--- src/rtl/fir_decim_avg.sv ---
// ---------------------------------------------------------------------------
// fir_decim_avg
//
// Block-average decimator placed behind a FIR filter. Every DECIM accepted
// samples are summed and divided by DECIM (arithmetic shift). The result is
// pushed into a small output FIFO that feeds an AXI-Stream style master port.
// The input side has no backpressure: if the FIFO is full when a result is
// produced and no pop happens in the same cycle, the result is dropped and
// the sticky ovf_flag is raised.
//
// Build option:
//   FIR_DECIM_ROUND_EN  defined   -> round half up before the shift
//                       undefined -> plain truncating arithmetic shift
//
// Parameters:
//   DATA_W      sample width, signed two's complement
//   DECIM       decimation ratio (2, 4, 8 or 16)
//   FIFO_DEPTH  output FIFO entries (power of two, 2..32)
//
// Ports:
//   aclk                sole clock, rising edge
//   aresetn             asynchronous active-low reset
//   s_axis_data_tvalid  input sample strobe (always accepted)
//   s_axis_data_tdata   signed input sample
//   m_axis_data_tvalid  FIFO non-empty
//   m_axis_data_tready  downstream accept
//   m_axis_data_tdata   FIFO head (zero while empty)
//   ovf_flag            sticky: a result was dropped on a full FIFO
// ---------------------------------------------------------------------------
module fir_decim_avg #(
  parameter int DATA_W     = 16,
  parameter int DECIM      = 4,
  parameter int FIFO_DEPTH = 8
) (
  input  logic              aclk,
  input  logic              aresetn,
  input  logic              s_axis_data_tvalid,
  input  logic [DATA_W-1:0] s_axis_data_tdata,
  output logic              m_axis_data_tvalid,
  input  logic              m_axis_data_tready,
  output logic [DATA_W-1:0] m_axis_data_tdata,
  output logic              ovf_flag
);

  localparam int SHIFT = $clog2(DECIM);
  localparam int ACC_W = DATA_W + SHIFT;
  localparam int PTR_W = $clog2(FIFO_DEPTH);
  localparam int CNT_W = PTR_W + 1;

  if (DECIM != 2 && DECIM != 4 && DECIM != 8 && DECIM != 16) begin : g_bad_decim
    $error("fir_decim_avg: DECIM must be 2, 4, 8 or 16");
  end
  if (FIFO_DEPTH < 2 || FIFO_DEPTH > 32 || (FIFO_DEPTH & (FIFO_DEPTH - 1)) != 0) begin : g_bad_depth
    $error("fir_decim_avg: FIFO_DEPTH must be a power of two in 2..32");
  end

  // -------------------------------------------------------------------------
  // Averaging datapath
  // -------------------------------------------------------------------------
  logic [SHIFT-1:0]        phase;
  logic signed [ACC_W-1:0] acc;
  logic signed [ACC_W-1:0] sample_ext;
  logic signed [ACC_W-1:0] sum;
  logic [DATA_W-1:0]       result;
  logic                    last_phase;

  assign last_phase = (phase == SHIFT'(DECIM - 1));
  assign sample_ext = {{SHIFT{s_axis_data_tdata[DATA_W-1]}}, s_axis_data_tdata};
  // The accumulator is wide enough for DECIM full-scale samples, so the sum
  // can never wrap.
  assign sum        = acc + sample_ext;

`ifdef FIR_DECIM_ROUND_EN
  // One extra bit keeps the half-LSB bias from wrapping a full-scale sum.
  localparam logic signed [ACC_W:0] RND = (ACC_W + 1)'(1) << (SHIFT - 1);
  logic signed [ACC_W:0] sum_rnd;
  assign sum_rnd = $signed({sum[ACC_W-1], sum}) + RND;
  assign result  = DATA_W'(sum_rnd >>> SHIFT);
`else
  assign result  = DATA_W'(sum >>> SHIFT);
`endif

  // NOTE: state registers use non-blocking assignments so every flop samples
  // the pre-edge values; blocking here would create order-dependent races.
  always_ff @(posedge aclk or negedge aresetn) begin
    if (!aresetn) begin
      phase <= '0;
      acc   <= '0;
    end else if (s_axis_data_tvalid) begin
      if (last_phase) begin
        phase <= '0;
        acc   <= '0;
      end else begin
        phase <= phase + 1'b1;
        acc   <= sum;
      end
    end
  end

  // -------------------------------------------------------------------------
  // Output FIFO
  // -------------------------------------------------------------------------
  logic [DATA_W-1:0] mem [FIFO_DEPTH];
  logic [PTR_W-1:0]  wr_ptr;
  logic [PTR_W-1:0]  rd_ptr;
  logic [CNT_W-1:0]  count;
  logic              push;
  logic              pop;
  logic              full;
  logic              empty;
  logic              wr_en;
  logic              drop;

  assign push  = s_axis_data_tvalid && last_phase;
  assign empty = (count == '0);
  assign full  = (count == CNT_W'(FIFO_DEPTH));
  assign pop   = !empty && m_axis_data_tready;
  // A full FIFO still takes the new result when the head leaves this cycle.
  assign wr_en = push && (!full || pop);
  assign drop  = push && full && !pop;

  // NOTE: the storage array is deliberately left out of reset; validity is
  // carried by count, and the output mux forces zero while empty.
  always_ff @(posedge aclk) begin
    if (wr_en) begin
      mem[wr_ptr] <= result;
    end
  end

  always_ff @(posedge aclk or negedge aresetn) begin
    if (!aresetn) begin
      wr_ptr   <= '0;
      rd_ptr   <= '0;
      count    <= '0;
      ovf_flag <= 1'b0;
    end else begin
      if (wr_en) begin
        wr_ptr <= wr_ptr + 1'b1;
      end
      if (pop) begin
        rd_ptr <= rd_ptr + 1'b1;
      end
      case ({wr_en, pop})
        2'b10:   count <= count + 1'b1;
        2'b01:   count <= count - 1'b1;
        default: count <= count;
      endcase
      if (drop) begin
        ovf_flag <= 1'b1;
      end
    end
  end

  // tvalid comes from the registered count, so a push into an empty FIFO
  // becomes visible one cycle later.
  assign m_axis_data_tvalid = !empty;
  assign m_axis_data_tdata  = empty ? '0 : mem[rd_ptr];

endmodule

--- config.mk ---
export PLATFORM = asap7
export DESIGN_NAME = fir_decim_avg
export DESIGN_NICKNAME = d
export VERILOG_FILES = /design/src/rtl/fir_decim_avg.sv
export SDC_FILE = /design/constraint.sdc
export NUM_CORES = 1
export LEC_CHECK = 0
export BUFFER_PORTS_ARGS = -buffer_cell BUFx2_ASAP7_75t_R
export CAP_MARGIN = 15
export CORE_MARGIN = 1.5
export CORE_UTILIZATION = 55
export CORNER = TC
export CTS_CLUSTER_DIAMETER = 50
export DETAILED_ROUTE_END_ITERATION = 16
export GPL_ROUTABILITY_DRIVEN = 1
export PLACE_DENSITY = 0.75
export SETUP_SLACK_MARGIN = 10.0
export SLEW_MARGIN = 20
export SYNTH_ARGS = -nofsm -noshare
export SYNTH_HDL_FRONTEND = slang
export SYNTH_SLANG_ARGS = --single-unit
--- constraint.sdc ---
# times in ps, capacitances in fF
create_clock -name aclk -period 420 [get_ports aclk]
set_input_delay 84 -clock aclk [delete_from_list [all_inputs] [get_ports aclk]]
set_output_delay 84 -clock aclk [all_outputs]
set_load 5 [all_outputs]
# [Yosys cells after proc, flatten, opt, wreduce, memory -nomap -nowiden]
# Memory sizes are Yosys's and may differ from the RTL's.
# Index checks and enable logic that the tools add are counted.
[totals] register_bits=31 ramBits=128 in_bits=20 out_inout_bits=18 elab_cells=34 memories=1
[memory_table] memory="mem" depth=8 word_bits=16 read_ports=1 rd_ports_with_merged_regs=0 write_ports=1 line_no="103" rtl="logic [DATA_W-1:0] mem [FIFO_DEPTH];"
[op_classes] addsub=6 eq_ne=4 muxes=6 reduce_logical=11
[op_table] op="$add 18x16->18" n=1
[op_table] op="$mux 18" n=1
[op_table] op="$mux 16" n=1
[op_table] op="$pmux 4 s2" n=1
[op_table] op="$add 3x1->3 const B" n=2
[op_table] op="$logic_and 1x1->1" n=5
[op_table] op="$add 4x1->4 const B" n=1
[op_table] op="$eq 2x2->1 const B" n=2
[op_table] op="$eq 4x4->1 const B" n=1
[op_table] op="$logic_not 4->1" n=1
[op_table] op="$sub 4x1->4 const B" n=1
[op_table] op="$logic_not 1->1" n=3
[op_table] op="$add 2x1->2 const B" n=1
[op_table] op="$eq 2x1->1 const B" n=1
[op_table] op="$mux 1" n=2
[op_table] op="$mux 2" n=1
[op_table] op="$reduce_bool 2->1" n=1
[op_table] op="$logic_or 1x1->1" n=1

# [Longest topological paths before layout]
# Gate-level depths: netlist (run 1).
[depth] depth_word=7 ltp_mapped=11 ltp_nobuf=11

# [Worst setup path after synthesis (run 1)]
# Ideal clock, no wire load.
[synth_timing] path_type="input to register" start="input s_axis_data_tvalid" end="memory mem[4][14]" setup_ps=20.2 t_arrival_ps=339.1 required_ps=399.8 slack_ps=60.7 stages=10 n_path_buf=3 cell_sequence="BUFx12f INVx5 OR3x2 NOR2x1 NAND2x1 OR2x2 BUFx2 BUFx3 NAND2x1 OA211x2"
[synth_between] elab_chain_len=4
[synth_lines] item="start: declaration" line_no="37" rtl="input logic s_axis_data_tvalid,"
[synth_lines] item="$logic_and 1x1->1" line_no="114" rtl="assign push = s_axis_data_tvalid && last_phase;"
[synth_lines] item="$logic_and 1x1->1" line_no="119" rtl="assign wr_en = push && (!full || pop);"
[synth_lines] item="$mux 1" line_no="125" rtl="if (wr_en) begin"
[synth_lines] item="$mux 1 (implied by the code)" line_no="126" rtl="mem[wr_ptr] <= result;"
[synth_lines] item="end: declaration" line_no="103"
# Every way passes these cells.

# [Final worst setup path (run 1)]
[layout_timing] start="register rd_ptr[0]" end="output m_axis_data_tdata[6]"
[layout_between] elab_chain_len=2
[layout_lines] item="start: declaration" line_no="105" rtl="logic [PTR_W-1:0] rd_ptr;"
[layout_lines] item="start signal: assignment" line_no="141" rtl="rd_ptr <= rd_ptr + 1'b1;"
[layout_lines] item="$mem_v2 8x16"
[layout_lines] item="$mux 16" line_no="157" rtl="assign m_axis_data_tdata = empty ? '0 : mem[rd_ptr];"
[layout_lines] item="end: declaration" line_no="41" rtl="output logic [DATA_W-1:0] m_axis_data_tdata,"
# Every way passes these cells.

==> results of run 1 <==
-- layout make-up --
class / count / area share [%]
Tie cell: 31 / 0.928
Inverter: 109 / 3.35
Sequential cell: 159 / 33.6
Timing Repair Buffer: 91 / 7.89
Multi-Input combinational cell: 688 / 48.1
Tap cell: 112 / 2.23
Clock buffer: 27 / 3.63
Clock inverter: 5 / 0.289
-- power breakdown --
part / internal (mW) / leakage (nW) / switching, mW
logic: 0.956 / 77.4 / 0.896
clock network: 0.264 / 8.35 / 0.178
registers: 0.834 / 34.6 / 0.156
total: 2.05 / 120 / 1.23
-- stage by stage --
| stage | std cells | hold WS (ps) | util, % | setup slack, ps |
|---|---|---|---|---|
| floorplan | 1051 | 53.7 | - | 60.7 |
| global placement | 1154 | 57.9 | 57.7 | 28.3 |
| detailed placement | 1154 | 57.4 | 57.7 | 25.7 |
| CTS | 1202 | 20.3 | 62.4 | -13.3 |
| global route | 1222 | 21.4 | 63.3 | -25.8 |
| finish | 1222 | 22.6 | 63.3 | -15.8 |
-- worst max-delay path by stage --
stage	start	to	slack [ps]	cells after the start
5_1_grt	rd_ptr[0]	m_axis_data_tdata[7]	-26	7
2_1_floorplan	s_axis_data_tvalid	mem[4][14]	61	10
6_report	rd_ptr[0]	m_axis_data_tdata[6]	-16	7
4_1_cts	rd_ptr[0]	m_axis_data_tdata[6]	-13	7
3_3_place_gp	s_axis_data_tvalid	mem[7][15]	28	9
3_5_place_dp	s_axis_data_tvalid	mem[7][15]	26	9
-- placed cells by master, fill, tap and decap left out, types with 14 or more instances in the layout --
master / count
INVx1: 106
BUFx2: 24
DFFASRHQNx1: 31
NAND2x1: 106
AND3x1: 20
DFFHQNx1: 128
OAI21x1: 15
OA21x2: 36
AO22x1: 14
AND2x2: 70
BUFx3: 33
NOR2x1: 66
OR2x2: 14
TIEHIx1: 31
OA211x2: 81
AO21x1: 126
XNOR2x2: 33
BUFx6f: 17
BUFx10: 19
OR3x1: 36
-- metal layers --
layer / part of all wire, % / GRT usage [%] / up-vias
M7: 0 / 0 / -
M5: 1.1 / 1.43 / 0
M2: 37 / 23.5 / 5111
M4: 11 / 2.44 / 40
M3: 51 / 20.9 / 572
M1: - / - / 3547
M6: 0 / 0 / 0
-- flip-flops by register name (all words and copies together), names as in the netlist --
register  cells
phase         2
ovf_flag      1
wr_ptr        3
rd_ptr        3
mem         128
acc          18
count         4
-- logic make-up after synthesis --
family                     count (synthesis)  share of synthesized area, %
buffers and inverters                    173                          7.59
xor gates and xnor gates                  38                          4.72
AOI/OAI and AO/OA                        304                          25.2
adders and majority gates                  8                         0.926
DFF                                      159                          38.0
and+or+nand+nor                          338                          23.5
other                                      1                        0.0339
-- repair_timing --
| action | in CTS | in global routing |
|---|---|---|
| setup buffers | 6 | 15 |
| resized for setup | 70 | 6 |
| endpoints found under the setup margin | 16 | 16 |
| pin swaps | 20 | 10 |
| cloned | 10 | 6 |
==> impl_metrics.toml, run 1 <==
[run_status]
outcome = "finished with violations"
failed_checks = "negative setup slack"

[yosys]
area_of_the_mapped_netlist_sq_um = 129
ys_async_sr_fraction_pct = 19.5
synthesis.area_per_instance_sq_um = 0.126
synth-seq-area-share_pct = 38.0
synth_most_common_cell = "DFFHQNx1"
synth_warnings = 1
synth_area_leaders = "DFFHQNx1 (29%), DFFASRHQNx1 (9.1%), AO21x1 (8.5%)"
synth_seq_cells = 159
synth_top_cells_by_count = "DFFHQNx1 (128), AO21x1 (126), INVx1 (108), NAND2x1 (108), OA211x2 (81)"
synth_largest_type_area_fraction_pct = 28.9
synth_top_flop_cell = "DFFHQNx1"
synth.largest_area_cell = "DFFHQNx1"
postSynthCellCount = 1021
synth.lib_cells_used.distinct = 41

[floorplanning]
die_width_um = 18.3
initial_utilization_pct = 55.9
io_pins = 38
die-area_sq_um = 336
core_area_sq_um = 231
row_count = 56
floorplan.die.height_um = 18.3

[sta]
finalCriticalPeriod_ps = 436
drv_slew = 0
timing.final.crit_share_pct = 104
slew_headroom_pct = 49.5
finalSetupTns_ps = -182
timing_worst_slew_pin_value_ps = 162
final_hold_viol_count = 0
setup_viol_count_final = 16
fmaxAchievable_mhz = 2290
rsz0062_at_grt = "yes"
worst_clock_skew_on_the_final_layout_ps = 6.27
setup_ws_ps = -15.8

[layout]
final_layout_size_suffix_gt1_share_pct = 34.4
synthToLayoutAreaGrowth_pct = 13.2
combined_area_of_the_multi_input_logic_cells_sq_um = 70.3
stdcell_area_sq_um = 146
antennaDiodeCount = 0
design.final.nets = 1119
register_area_sq_um = 49.1
fillCellCount = 1196

[grt]
grt_remaining_overflow = 0
first_global_vias = 8061
grt_first_pass_wirelength_um = 4310
global_route.usage.total_pct = 9.97
pin_count_of_the_biggest_net_entering_global_routing = 32

[drt]
tritonroute_pass_1_iters = 4
m4RoutedLength_um = 305
detailroute.wirelength.m3_um = 1480
detail_route.wirelength.m2_um = 1070
vias = 9270
vias_per_cell = 7.59
drtIter0Drc = 251
wl_per_cell_um = 2.36
antenna_violating_nets_post_route = 0
final_wirelength_um = 2880
dr_drc_count = 0

[power_and_ir_drop]
fin_total_pwr_mw = 3.29
worst_ir_drop_vdd_mv = 8.26
power-per-cell-area_nw_per_um2 = 22500
cellLeakagePower_nw = 120

[placement]
placed_cell_area_sq_um = 133
numPortBuffers = 37
globalplace.congestion = 0.544
dp.final_hpwl_um = 1710

[worst_setup_path]
reg_to_reg_critical_path_endpoint = "mem[4][15]"
worst-path-max-fanout = 6
r2r_slack_ps = 41
timing.critical_path.cells = "BUFx6f -> BUFx12f -> BUFx16f -> OA211x2 -> OR3x1 -> OA211x2 -> BUFx6f"
crit_path_top_delay_cell = "DFFASRHQNx1"
critical_path_class = "register to output port"
setup.worst_path.end_class = "output port"
r2r_cells = 8
start_kind = "register"
worst_ep_arrival_time_ps = 352
worstPathBufferInverterCount = 4
crit_path_max_incr_delay_ps = 66
worst_ep_required_time_ps = 336
timing.critical_path.max_delay_family = "buffers and inverters"
worst_r2r_startpoint = "count[0]"

[clock_tree]
clk_transition_reported_paths_ps = 17
tritoncts = "done"
cts-root-to-sink-buffers = 2
postCtsHoldBufs = 0
ctsHtreeMaxLevel = 4
cts-buffers-inserted = 17
clk-insertion-delay-late_ps = 86
clkSinkCount = 159
clk_root_buffer_cell = "BUFx4"

[job]
max-cap-violations = 0

[worst_hold_path]
min-delay-path-class = "primary input to async pin"
Power figures use the tool's default switching activity.
==> inputs of run 2 (changes only) <==
--- a/config.mk
+++ b/config.mk
@@ -5,6 +5,7 @@
 export SDC_FILE = /design/constraint.sdc
 export NUM_CORES = 1
 export LEC_CHECK = 0
+export ABC_AREA = 1
 export BUFFER_PORTS_ARGS = -buffer_cell BUFx2_ASAP7_75t_R
 export CAP_MARGIN = 15
 export CORE_MARGIN = 1.5
==> run 2 against run 1 <==
Effect of this change:
- the run now ends clean
- synthesized cell count is 13% lower
- total power is 5.8% lower
- sequential share of layout area is 2.8 points higher
- sequential cell count stayed put
- setup slack better by 25 ps
- non-clock buffer count is 22 lower
==> impl_metrics.toml, run 2 <==
[run_status]
outcome = "finished clean"

[yosys]
synth_seq_cells = 159
area_of_the_mapped_netlist_sq_um = 121
synth_top_flop_cell = "DFFHQNx1"
synth_top_cells_by_count = "AO21x1 (136), DFFHQNx1 (128), NOR2x1 (95)"
synth.lib_cells_used.distinct = 37
postSynthCellCount = 886
synth_most_common_cell = "AO21x1"
synth_largest_type_area_fraction_pct = 30.9
synth-seq-area-share_pct = 40.6
synthesis.area_per_instance_sq_um = 0.136
ys_async_sr_fraction_pct = 19.5
synth.largest_area_cell = "DFFHQNx1"
synth_warnings = 1
synth_area_leaders = "DFFHQNx1 (31%), AO21x1 (9.8%), DFFASRHQNx1 (9.7%)"

[placement]
numPortBuffers = 37
dp.final_hpwl_um = 1630
dpl_worst_slack_ps = 46.7
globalplace.congestion = 0.536
placed_cell_area_sq_um = 127

[drt]
vias_per_cell = 7.18
drtIter0Drc = 106
tritonroute_pass_1_iters = 4
final_wirelength_um = 2360
detail_route.wirelength.m2_um = 940
dr_drc_count = 0
antenna_violating_nets_post_route = 0
wl_per_cell_um = 2.16
vias = 7816
detailroute.wirelength.m3_um = 1180
m4RoutedLength_um = 205

[floorplanning]
initial_utilization_pct = 56.0
io_pins = 38
die-area_sq_um = 318
floorplan.die.height_um = 17.8
core_area_sq_um = 216
die_width_um = 17.8
row_count = 54

[layout]
design.final.nets = 989
combined_area_of_the_multi_input_logic_cells_sq_um = 65.3
antennaDiodeCount = 0
mostFrequentLayoutCell = "AO21x1"
largest_register_ff_count = 128
largest_register = "mem"
fillCellCount = 1130
layout_top_registers = "mem (128), acc (18), count (4)"
final_layout_size_suffix_gt1_share_pct = 32.2
synthToLayoutAreaGrowth_pct = 11.5
stdcell_area_sq_um = 135
most_frequent_cells_in_the_layout = "AO21x1 (136), DFFHQNx1 (128), NOR2x1 (95)"
register_area_sq_um = 49.1

[sta]
rsz0062_at_grt = "yes"
worst_clock_skew_on_the_final_layout_ps = 7.40
setup_ws_ps = 9.70
slew_headroom_pct = 52.9
fmaxAchievable_mhz = 2440
timing.final.crit_share_pct = 97.7
finalSetupTns_ps = 0
finalCriticalPeriod_ps = 410
final_hold_viol_count = 0
setup_viol_count_final = 0
timing_worst_slew_pin_value_ps = 151
final.hold.worst_slack_ps = 21.7
drv_slew = 0

[clock_tree]
clk_root_buffer_cell = "BUFx4"
ctsHtreeMaxLevel = 4
cts-buffers-inserted = 17
clkSinkCount = 159
clk_transition_reported_paths_ps = 15
cts-root-to-sink-buffers = 2
postCtsHoldBufs = 0
tritoncts = "done"
clk-insertion-delay-late_ps = 87

[grt]
first_global_vias = 7293
grt_first_pass_wirelength_um = 3730
grt_remaining_overflow = 0
global_route.usage.total_pct = 9.13
pin_count_of_the_biggest_net_entering_global_routing = 33

[worst_setup_path]
worst_ep_required_time_ps = 336
start_kind = "register"
worst-path-max-fanout = 8
critical_path_class = "register to output port"
worst_ep_arrival_time_ps = 326
setup.worst_path.end_class = "output port"

[power_and_ir_drop]
worst_ir_drop_vdd_mv = 6.81
fin_total_pwr_mw = 3.10
power-per-cell-area_nw_per_um2 = 23000
cellLeakagePower_nw = 105

[job]
max-cap-violations = 0

[worst_hold_path]
min-delay-path-class = "primary input to async pin"
-- run 2: final cells by class --
cell class	count	area share, %
Timing Repair Buffer	69	4.63
Multi-Input combinational cell	616	48.5
Clock inverter	3	0.206
Clock buffer	29	4.41
Tie cell	31	1.01
Inverter	73	2.53
Sequential cell	159	36.4
Tap cell	108	2.34
-- run 2: path summary, 6_finish.rpt --
path                                          from                    to  slack [ps]  cells past startpoint
min in group aclk               s_axis_data_tvalid                acc[4]          30                      2
worst min register to register            ovf_flag              ovf_flag          55                      1
worst min-delay path                       aresetn             rd_ptr[2]          22                      1
worst max-delay path                     rd_ptr[1]  m_axis_data_tdata[5]          10                      7
max in group asynchronous                  aresetn               acc[15]         359                      1
worst max register to register              acc[0]               acc[16]          75                     12
-- run 2: power breakdown --
group	switching [mW]	total, mW	internal, mW
Sequential	0.148	0.986	0.838
Clock	0.174	0.470	0.296
Combinational	0.878	1.64	0.761
-- run 2: cells by family (layout without fill, tap and decap cells) --
family	after synthesis	after routing	share of synthesized area (%)
compound gates	333	333	29.5
fa+ha+maj	7	7	0.881
simple gates	235	235	18.2
other cells	1	31	0.0362
xor+xnor	41	41	5.47
flops	159	159	40.6
buf+inv	110	174	5.33
-- run 2: repair_timing --
item | in CTS | in global routing
setup buffers | 7 | 0
gates resized for setup | 17 | 12
pin swaps | 1 | 2
endpoints found under the setup margin | 16 | 16
gates cloned | 2 | 0
-- run 2: metal layers --
metal  track usage, %  share of wire, %  up-vias
M1                  -                 -     3081
M2               22.0                40     4338
M5               1.56               1.4        0
M4               2.07               8.7       35
M6                  0                 0        0
M7                  0                 0        -
M3               18.7                50      362
-- run 2: critical path, cell delays in order (launching register included) --
cell and delay (ps):
DFFASRHQNx1 65, INVx1 24, NAND2x2 22, BUFx3 28, OA21x2 25, OA21x2 22
AOI221x1 20, BUFx2 33
-- run 2: metrics by stage --
step | utilization [%] | cells
2_1_floorplan | - | 916
3_3_place_gp | 58.9 | 1047
6_report | 62.5 | 1088
4_1_cts | 62.4 | 1088
5_1_grt | 62.5 | 1088
3_5_place_dp | 58.9 | 1047
